===== config.mk =====
export PLATFORM = ihp-sg13g2
export DESIGN_NAME = coefficient_loader_n_flat
export DESIGN_NICKNAME = d
export VERILOG_FILES = /design/src/rtl/coefficient_loader_n_if.sv /design/src/rtl/coefficient_loader_n.sv /design/src/flat_wrapper.sv
export SDC_FILE = /design/constraint.sdc
export NUM_CORES = 1
export LEC_CHECK = 0
export BUFFER_PORTS_ARGS = -buffer_cell sg13g2_buf_2
export CAP_MARGIN = 20
export CORE_AREA = 22 22 87 90
export DETAILED_ROUTE_END_ITERATION = 10
export DIE_AREA = 0 0 109 112
export PLACE_DENSITY_LB_ADDON = 0.25
export SLEW_MARGIN = 30
export SYNTH_ARGS = -nofsm -noshare
export SYNTH_HDL_FRONTEND = slang
export SYNTH_SLANG_ARGS = --single-unit

===== constraint.sdc =====
create_clock -name clk -period 1.1 [get_ports clk]
set_input_delay 0.11 -clock clk [delete_from_list [all_inputs] [get_ports clk]]
set_output_delay 0.11 -clock clk [all_outputs]
set_load 0.05 [all_outputs]

===== src/rtl/coefficient_loader_n_if.sv =====
// Handshake bundle between the FIR coefficient loader and its requester/datapath.
interface coefficient_loader_n_if #(
    parameter int NUM_COEFFS = 4
);
    localparam int IDX_W = ($clog2(NUM_COEFFS) > 1) ? $clog2(NUM_COEFFS) : 1;

    logic                  new_coefficient_set;
    logic [NUM_COEFFS-1:0] coeff_mask;
    logic                  modwait;
    logic                  load_coeff;
    logic [IDX_W-1:0]      coefficient_num;
    logic                  clear_coefficient;
    logic                  loader_busy;
    logic                  load_done;
    logic                  load_error;

    modport master (
        output new_coefficient_set,
        output coeff_mask,
        output modwait,
        input  load_coeff,
        input  coefficient_num,
        input  clear_coefficient,
        input  loader_busy,
        input  load_done,
        input  load_error
    );

    modport slave (
        input  new_coefficient_set,
        input  coeff_mask,
        input  modwait,
        output load_coeff,
        output coefficient_num,
        output clear_coefficient,
        output loader_busy,
        output load_done,
        output load_error
    );
endinterface


===== src/rtl/coefficient_loader_n.sv =====
// Masked N-slot coefficient load sequencer with restart and modwait timeout.
module coefficient_loader_n #(
    parameter int NUM_COEFFS  = 4,
    parameter int CLEAR_AFTER = 1,
    parameter int TIMEOUT     = 255
) (
    input  logic                  clk,
    input  logic                  reset,
    coefficient_loader_n_if.slave bus
);
    localparam int IDX_W = ($clog2(NUM_COEFFS) > 1) ? $clog2(NUM_COEFFS) : 1;
    localparam int CNT_W = (TIMEOUT > 0) ? $clog2(TIMEOUT + 1) : 1;
    localparam bit TMO_EN = (TIMEOUT > 0);
    localparam bit CLR_EN = (CLEAR_AFTER != 0);

    typedef enum logic [2:0] {
        IDLE, PREWAIT, LOAD, CHECK, CLEAR, ERROR
    } state_t;

    state_t                state_q, state_d;
    logic [IDX_W-1:0]      idx_q, idx_d;
    logic [CNT_W-1:0]      cnt_q, cnt_d, cnt_inc;
    logic [NUM_COEFFS-1:0] mask_q, mask_d;
    logic                  first_q, first_d;
    logic                  done_q, done_d;
    logic                  err_q, err_d;
    logic [IDX_W:0]        first_hit, next_hit;
    logic                  tmo;

    // Lowest set bit at or above 'from'; MSB of the result flags a hit.
    function automatic logic [IDX_W:0] find_from(
        input logic [NUM_COEFFS-1:0] m,
        input int                    from
    );
        logic [IDX_W:0] r;
        r = '0;
        for (int i = NUM_COEFFS - 1; i >= 0; i--) begin
            if (m[i] && i >= from) r = {1'b1, IDX_W'(i)};
        end
        return r;
    endfunction

    assign first_hit = find_from(bus.coeff_mask, 0);
    assign next_hit  = find_from(mask_q, int'(idx_q) + 1);
    assign cnt_inc   = (&cnt_q) ? cnt_q : cnt_q + 1'b1;
    assign tmo       = TMO_EN && ((int'(cnt_q) + 1) >= TIMEOUT);

    always_comb begin
        state_d = state_q;
        idx_d   = idx_q;
        cnt_d   = cnt_q;
        mask_d  = mask_q;
        first_d = 1'b0;
        done_d  = 1'b0;
        err_d   = err_q;
        if (bus.new_coefficient_set) begin
            mask_d = bus.coeff_mask;
            err_d  = 1'b0;
            cnt_d  = '0;
            if (first_hit[IDX_W]) begin
                idx_d   = first_hit[IDX_W-1:0];
                state_d = PREWAIT;
            end else begin
                idx_d = '0;
                if (CLR_EN) begin
                    state_d = CLEAR;
                end else begin
                    state_d = IDLE;
                    done_d  = 1'b1;
                end
            end
        end else begin
            unique case (state_q)
                IDLE: ;
                PREWAIT: begin
                    if (!bus.modwait) begin
                        state_d = LOAD;
                    end else if (tmo) begin
                        state_d = ERROR;
                        err_d   = 1'b1;
                    end else begin
                        cnt_d = cnt_inc;
                    end
                end
                LOAD: begin
                    state_d = CHECK;
                    cnt_d   = '0;
                    first_d = 1'b1;
                end
                CHECK: begin
                    // datapath raises modwait one cycle late, so skip the first look
                    if (first_q) begin
                        state_d = CHECK;
                    end else if (!bus.modwait) begin
                        if (next_hit[IDX_W]) begin
                            idx_d   = next_hit[IDX_W-1:0];
                            state_d = LOAD;
                        end else if (CLR_EN) begin
                            state_d = CLEAR;
                        end else begin
                            state_d = IDLE;
                            done_d  = 1'b1;
                        end
                    end else if (tmo) begin
                        state_d = ERROR;
                        err_d   = 1'b1;
                    end else begin
                        cnt_d = cnt_inc;
                    end
                end
                CLEAR: state_d = IDLE;
                ERROR: ;
                default: state_d = IDLE;
            endcase
        end
    end

    always_ff @(posedge clk) begin
        if (reset) begin
            state_q <= IDLE;
            idx_q   <= '0;
            cnt_q   <= '0;
            mask_q  <= '0;
            first_q <= 1'b0;
            done_q  <= 1'b0;
            err_q   <= 1'b0;
        end else begin
            state_q <= state_d;
            idx_q   <= idx_d;
            cnt_q   <= cnt_d;
            mask_q  <= mask_d;
            first_q <= first_d;
            done_q  <= done_d;
            err_q   <= err_d;
        end
    end

    assign bus.load_coeff        = (state_q == LOAD);
    assign bus.clear_coefficient = (state_q == CLEAR);
    assign bus.load_done         = (state_q == CLEAR) | done_q;
    assign bus.load_error        = err_q;
    assign bus.loader_busy       = (state_q == PREWAIT) | (state_q == LOAD) |
                                   (state_q == CHECK)   | (state_q == CLEAR);
    assign bus.coefficient_num   = ((state_q == PREWAIT) | (state_q == LOAD) |
                                    (state_q == CHECK)   | (state_q == ERROR))
                                   ? idx_q : '0;
endmodule


===== src/flat_wrapper.sv =====
// flat-port wrapper written by rule: the top's interface ports become plain ports
module coefficient_loader_n_flat 
#(
    parameter int NUM_COEFFS  = 4,
    parameter int CLEAR_AFTER = 1,
    parameter int TIMEOUT     = 255
)
  (clk, reset, bus_new_coefficient_set, bus_coeff_mask, bus_modwait, bus_load_coeff, bus_coefficient_num, bus_clear_coefficient, bus_loader_busy, bus_load_done, bus_load_error);
  coefficient_loader_n_if #(.NUM_COEFFS(NUM_COEFFS)) bus_i ();
  input  logic clk;
  input  logic reset;
  input wire logic [$bits(bus_i.new_coefficient_set)-1:0] bus_new_coefficient_set;
  input wire logic [$bits(bus_i.coeff_mask)-1:0] bus_coeff_mask;
  input wire logic [$bits(bus_i.modwait)-1:0] bus_modwait;
  output wire logic [$bits(bus_i.load_coeff)-1:0] bus_load_coeff;
  output wire logic [$bits(bus_i.coefficient_num)-1:0] bus_coefficient_num;
  output wire logic [$bits(bus_i.clear_coefficient)-1:0] bus_clear_coefficient;
  output wire logic [$bits(bus_i.loader_busy)-1:0] bus_loader_busy;
  output wire logic [$bits(bus_i.load_done)-1:0] bus_load_done;
  output wire logic [$bits(bus_i.load_error)-1:0] bus_load_error;
  assign bus_i.new_coefficient_set = bus_new_coefficient_set;
  assign bus_i.coeff_mask = bus_coeff_mask;
  assign bus_i.modwait = bus_modwait;
  assign bus_load_coeff = bus_i.load_coeff;
  assign bus_coefficient_num = bus_i.coefficient_num;
  assign bus_clear_coefficient = bus_i.clear_coefficient;
  assign bus_loader_busy = bus_i.loader_busy;
  assign bus_load_done = bus_i.load_done;
  assign bus_load_error = bus_i.load_error;
  coefficient_loader_n #(.NUM_COEFFS(NUM_COEFFS), .CLEAR_AFTER(CLEAR_AFTER), .TIMEOUT(TIMEOUT)) u_core (.clk(clk), .reset(reset), .bus(bus_i));
endmodule

==> summary.md, run 1 <==
| Metric | Value |
|---|---|
| Chip Width | `109 um` |
| Storage cell area | `891 um2` |
| Core area | `4160 um2` |
| Routed wl Metal3 | `1540 um` |
| Synth warn | `1` |
| Post-synthesis sequential element count | `18` |
| Slew @ Worst Pin | `0.185 ns` |
| Critical path data arrival time | `1.17 ns` |
| TritonCTS clock tree | `built` |
| Max-cap violations | `0` |
| Worst Setup Path Type | `reg -> reg` |
| Top-area cell type share of the netlist area | `43.7%` |
| RSZ-0062 raised after global routing | `true` |
| Initial DRT Pass Iterations | `4` |
| Placed inst area | `2280 um2` |
| H-tree levels | `2` |
| Clk buf depth | `2` |
| FMAX | `917 MHz` |
| Total wire length | `3670 um` |
| DP HPWL | `2890 um` |
| DRT Metal2 WL | `2030 um` |
| Switching share of total power | `19.2%` |
| Final Cell Area | `2420 um2` |
| CTS root buf | `buf_2` |
| Post-DRT Antenna Nets | `0` |
| Most frequent cell after synthesis | `o21ai_1` |
| WL Metal4 | `90 um` |
| Initial antenna violation count | `0` |
| Clock slew at reported path FFs | `0.06 ns` |
| Final GP Congestion | `0.492` |
| R2R setup slack | `0.009 ns` |
| Largest net degree at the start of global routing | `9` |
| Layout Nets | `198` |
| TritonCTS Buffers | `5` |
| Worst setup SP type | `flip-flop` |
| Leak Pwr | `116 nW` |
| # IOs | `15` |
| Worst-path fanout max | `5` |
| Non-Filler Instances | `190` |
| Inst Count DP | `177` |
| Vias | `1047` |
| Drc violations | `0` |
| Worst Path Required | `1.18 ns` |
| Final Util | `58.0%` |
| Vias in the first global route | `1039` |
| HP Class | `in -> reg` |
| Clock sinks | `18` |
| Setup Viol. Count Final | `0` |
| Hold Violations, Final | `0` |
| Net Sw Power | `0.252 mW` |
| Num rows | `17` |
| VDD IR max | `5.67 mV` |
| Port bufs | `14` |
| Status | `completed` |
| Mapped Cells | `143` |
| Multi-input gate area | `1030 um2` |
| Final worst clock skew | `0.00451 ns` |
| Register area share after synthesis | `43.7%` |
| Die Ht | `112 um` |
| Clock Latency Late Sink | `0.20 ns` |
| Initial Util | `48.5%` |
| GRT Total Usage | `4.50%` |
| Ys flop type | `dfrbpq_1` |
| Internal Pwr Total | `1.06 mW` |
| Tapcell count | `0` |
| Clk pwr share | `18.3%` |
| Final min period | `1.09 ns` |
| P per Cell Area | `543 nW/um2` |
| Most frequent cells after synthesis | `o21ai_1, dfrbpq_1, nand2_1` |
| Max-fanout violation count | `0` |
| Drt wl/cell | `19.3 um` |
| Overflow left after global routing | `0` |
| Iter 0 DRT Violations | `58` |
| Ranking of synthesized cells by area | `dfrbpq_1, o21ai_1, nand2_1` |
| Crit. End Element | `flip-flop` |
| Part of the cycle the worst path needs | `99.2%` |
| Yosys top cell by area | `dfrbpq_1` |
| Share of layout cells above drive strength 1 | `17.4%` |
| Synthesis-to-layout area growth | `19.7%` |
| Mapped Area | `2020 um2` |
| Post-DR vias/cell | `5.51` |
| Max-slew violation count | `0` |
| First-pass GRT wire length | `5990 um` |
| Ant. Diodes | `0` |
| Max-slew headroom | `92.6%` |
| Fillers | `245` |
| Sequential power share | `69.7%` |
| Comb pwr share | `12.0%` |
| Synth cell types | `27` |
| Synth Area per Inst | `14.1 um2` |
| Total Die Area | `12200 um2` |
[layer usage]
layer	up-vias	share of wire, %	track usage [%]
Metal3	22	42	6.41
Metal1	571	-	-
Metal4	0	2.5	0.161
Metal5	-	0	0
Metal2	454	55	12.3
[power by group through the flow]
stage / clock network (mW) / logic (mW) / registers (mW)
final: 0.240 / 0.157 / 0.915
after global routing: 0.275 / 0.175 / 0.915
after CTS: 0.248 / 0.154 / 0.912
after detailed placement: 0 / 0.149 / 0.927
after global placement: 0 / 0.146 / 0.926
after floorplan: 0 / 0.115 / 0.920
[area by class of cell]
class / instances / area share [%]
multi-input combinational: 107 / 42.5
clock buffer: 5 / 1.88
tie: 18 / 5.41
inverter: 10 / 2.25
clock inverter: 2 / 0.450
timing repair buffer: 30 / 10.7
sequential: 18 / 36.9
[worst max-delay path: stages, from the launching register on]
cell	delay (ns)
dfrbpq_2	0.21
and4_1	0.17
nand4_1	0.10
buf_2	0.12
nor4_2	0.20
o21ai_1	0.09
a21oi_1	0.08
[cell usage in the layout (no fill, tap or decap), types with 5 or more instances in the layout]
master,n
nand3_1,6
and2_1,7
o21ai_1,20
nor2_1,12
nor2b_1,7
buf_2,23
a21oi_1,7
buf_1,11
dfrbpq_2,5
nand2b_1,6
nand2_1,15
tiehi,18
dfrbpq_1,13
inv_1,12
[registers in the layout, indices dropped and copies added, names as in the netlist]
register / cells
u_core.bus.load_error: 1
u_core.mask_q: 3
u_core.idx_q: 2
u_core.first_q: 1
u_core.cnt_q: 8
u_core.state_q: 3
[cell families after synthesis]
group,synth area share (%)
other,0.359
buffers and inverters,5.57
AO/OA/AOI/OAI,16.2
AND/OR/NAND/NOR,30.1
XOR/XNOR,1.44
flip-flops,43.7
multiplexers,2.70
[through the flow]
step | hold slack, ns | worst slack (ns) | TNS, ns | power, mW
floorplan | 0.163 | 0.0571 | 0 | 1.04
global route | 0.102 | -0.0733 | -0.178 | 1.36
detailed placement | 0.292 | -0.0323 | -0.0361 | 1.08
global placement | 0.282 | 0.0529 | 0 | 1.07
finish | 0.0952 | 0.00922 | 0 | 1.31
CTS | 0.0906 | 0.00609 | 0 | 1.31
[worst paths after layout]
kind,from,endpoint,cells past startpoint
max,u_core.cnt_q[5]$_SDFFE_PP0P_,u_core.state_q[2]$_SDFFE_PP0P_,6
min,bus_coeff_mask[3],u_core.mask_q[3]$_SDFFE_PP0P_,3
max reg2reg,u_core.cnt_q[5]$_SDFFE_PP0P_,u_core.state_q[2]$_SDFFE_PP0P_,6
min reg2reg,u_core.cnt_q[7]$_SDFFE_PP0P_,u_core.cnt_q[7]$_SDFFE_PP0P_,2
[what timing repair did]
item / 4_1_cts / 5_1_grt
resized for setup: 2 / 9
setup buffers: 3 / 3
setup endpoints to repair: 3 / 13
hold buffers: 0 / 0
pin swaps: 2 / 7
(Power assumes the default switching activity.)
==> run 2: changes to the inputs <==
RECOVER_POWER = 100   (was not set)
SLEW_MARGIN = not set   (was 30)
==> run 2 against run 1 <==
Clock-buffer cell count did not move; global-route usage did not move; final cell count did not move.
==> summary.md, run 2 (synthesis results as in run 1) <==
| Metric | Value |
|---|---|
| Post-DR vias/cell | `5.49` |
| Final min period | `1.09 ns` |
| CTS root buf | `buf_2` |
| DP Worst Slack | `-0.0323 ns` |
| Ant. Diodes | `0` |
| Port bufs | `14` |
| Max-slew violation count | `0` |
| TritonCTS clock tree | `built` |
| Multi-input gate area | `1020 um2` |
| Leak Pwr | `116 nW` |
| Worst path cell trace | `and4_1, nand4_1, buf_2, nor4_2, o21ai_1, a21oi_1` |
| Synthesis-to-layout area growth | `19.3%` |
| Clk buf depth | `2` |
| Num rows | `17` |
| Worst setup margin | `0.00929 ns` |
| Part of the cycle the worst path needs | `99.2%` |
| Fillers | `246` |
| Top Layer Used | `Metal4` |
| RR Endpoint | `u_core.state_q[2]$_SDFFE_PP0P_` |
| R2R setup slack | `0.009 ns` |
| Worst-path fanout max | `5` |
| Critical path data arrival time | `1.17 ns` |
| GRT Total Usage | `4.50%` |
| Crit-path slowest cell | `dfrbpq_2` |
| Biggest register | `u_core.cnt_q` |
| # hold bufs at CTS | `0` |
| Clock Latency Late Sink | `0.20 ns` |
| Setup Viol. Count Final | `0` |
| Final worst clock skew | `0.00449 ns` |
| Crit. End Element | `flip-flop` |
| Tapcell count | `0` |
| H-tree levels | `2` |
| Largest net degree at the start of global routing | `9` |
| Total Die Area | `12200 um2` |
| Share of layout cells above drive strength 1 | `16.3%` |
| FMAX | `917 MHz` |
| Vias in the first global route | `1039` |
| Placed inst area | `2280 um2` |
| Power consumption | `1.31 mW` |
| Final Cell Area | `2410 um2` |
| Max reg flops | `8` |
| Worst R2R Path Depth | `6` |
| DRT Metal2 WL | `2030 um` |
| P per Cell Area | `544 nW/um2` |
| Worst Setup Path Type | `reg -> reg` |
| Core area | `4160 um2` |
| Crit-path max cell delay | `0.21 ns` |
| Max-slew headroom | `91.0%` |
| WL Metal4 | `90 um` |
| Final TNS setup | `0 ns` |
| Commonest non-fill, non-tap cell in the layout | `buf_2` |
| Worst setup SP type | `flip-flop` |
| # IOs | `15` |
| Vias | `1044` |
| Layout Nets | `198` |
| Final GP Congestion | `0.492` |
| Drc violations | `0` |
| Total wire length | `3660 um` |
| TritonCTS Buffers | `5` |
| Max-cap violations | `0` |
| Die Ht | `112 um` |
| Routed wl Metal3 | `1540 um` |
| Hold Violations, Final | `0` |
| Most frequent cells in the layout | `buf_2, o21ai_1, tiehi` |
| Status | `completed` |
| Initial DRT Pass Iterations | `4` |
| Iter 0 DRT Violations | `49` |
| Clock slew at reported path FFs | `0.06 ns` |
| Post-DRT Antenna Nets | `0` |
| Initial Util | `48.5%` |
| HP Class | `in -> reg` |
| RSZ-0062 raised after global routing | `true` |
| Max-fanout violation count | `0` |
| WHS | `0.0950 ns` |
| VDD IR max | `5.66 mV` |
| Chip Width | `109 um` |
| First-pass GRT wire length | `5990 um` |
| R2R Path Start | `u_core.cnt_q[5]$_SDFFE_PP0P_` |
| Top Registers | `u_core.cnt_q (8), u_core.mask_q (3), u_core.state_q (3)` |
| Initial antenna violation count | `0` |
| Worst Path Required | `1.18 ns` |
| CP Capture Point | `u_core.state_q[2]$_SDFFE_PP0P_` |
| Clock sinks | `18` |
| Storage cell area | `891 um2` |
| Overflow left after global routing | `0` |
| Critical Path Start | `u_core.cnt_q[5]$_SDFFE_PP0P_` |
| Drt wl/cell | `19.3 um` |
| DP HPWL | `2890 um` |
| Slew @ Worst Pin | `0.226 ns` |
## run 2: cell types whose count changed in the layout (fill, tap and decap cells not counted)
| cell | previous run | this run |
|---|---|---|
| a21oi_1 | 7 | 8 |
| a21oi_2 | 2 | 1 |
| buf_1 | 11 | 12 |
| buf_2 | 23 | 22 |
## run 2: worst min path at each step
| stage | start | endpoint | slack, ns | depth (start not counted) |
|---|---|---|---|---|
| floorplan | reset | u_core.idx_q[1]$_SDFFE_PP0P_ | 0.16 | 1 |
| global placement | u_core.cnt_q[7]$_SDFFE_PP0P_ | u_core.cnt_q[7]$_SDFFE_PP0P_ | 0.28 | 2 |
| detailed placement | u_core.cnt_q[7]$_SDFFE_PP0P_ | u_core.cnt_q[7]$_SDFFE_PP0P_ | 0.29 | 2 |
| CTS | bus_coeff_mask[2] | u_core.mask_q[2]$_SDFFE_PP0P_ | 0.09 | 3 |
| global route | bus_coeff_mask[1] | u_core.mask_q[1]$_SDFFE_PP0P_ | 0.10 | 3 |
| finish | bus_coeff_mask[3] | u_core.mask_q[3]$_SDFFE_PP0P_ | 0.09 | 3 |
## run 2: report_power, final
| part | internal, mW | switching, mW |
|---|---|---|
| sequential | 0.903 | 0.0116 |
| clock | 0.0955 | 0.144 |
| combinational | 0.0613 | 0.0953 |
## run 2: what timing repair did
item / in CTS / in global routing
pin swaps: 2 / 7
endpoints found under the setup margin: 3 / 13
resized for setup: 2 / 9
cloned: 0 / 0
setup buffers: 3 / 3
## run 2: cell type report
cell class | count | area share (%)
flip-flops and latches | 18 | 37.0
clock buffers | 5 | 1.88
repair buffers | 30 | 10.6
tie cells | 18 | 5.42
multi-input cells | 107 | 42.4
clock inverters | 2 | 0.452
inverters | 10 | 2.26
## run 2: through the flow
| step | util (%) | std cells |
|---|---|---|
| finish | 57.9 | 190 |
| global route | 57.9 | 190 |
| CTS | 56.9 | 187 |
| detailed placement | 54.9 | 177 |
| global placement | 54.9 | 177 |
| floorplan | - | 160 |
## run 2: routing by layer
layer / track usage (%) / vias up
Metal1: - / 571
Metal2: 12.3 / 451
Metal3: 6.41 / 22
Metal4: 0.161 / 0
Metal5: 0 / -
## run 2: worst max-delay path: cells and delay by family, from the launching register on
kind | cells | cell delay [ns]
compound gates | 2 | 0.17
buf+inv | 1 | 0.12
flops | 1 | 0.21
simple gates | 3 | 0.47
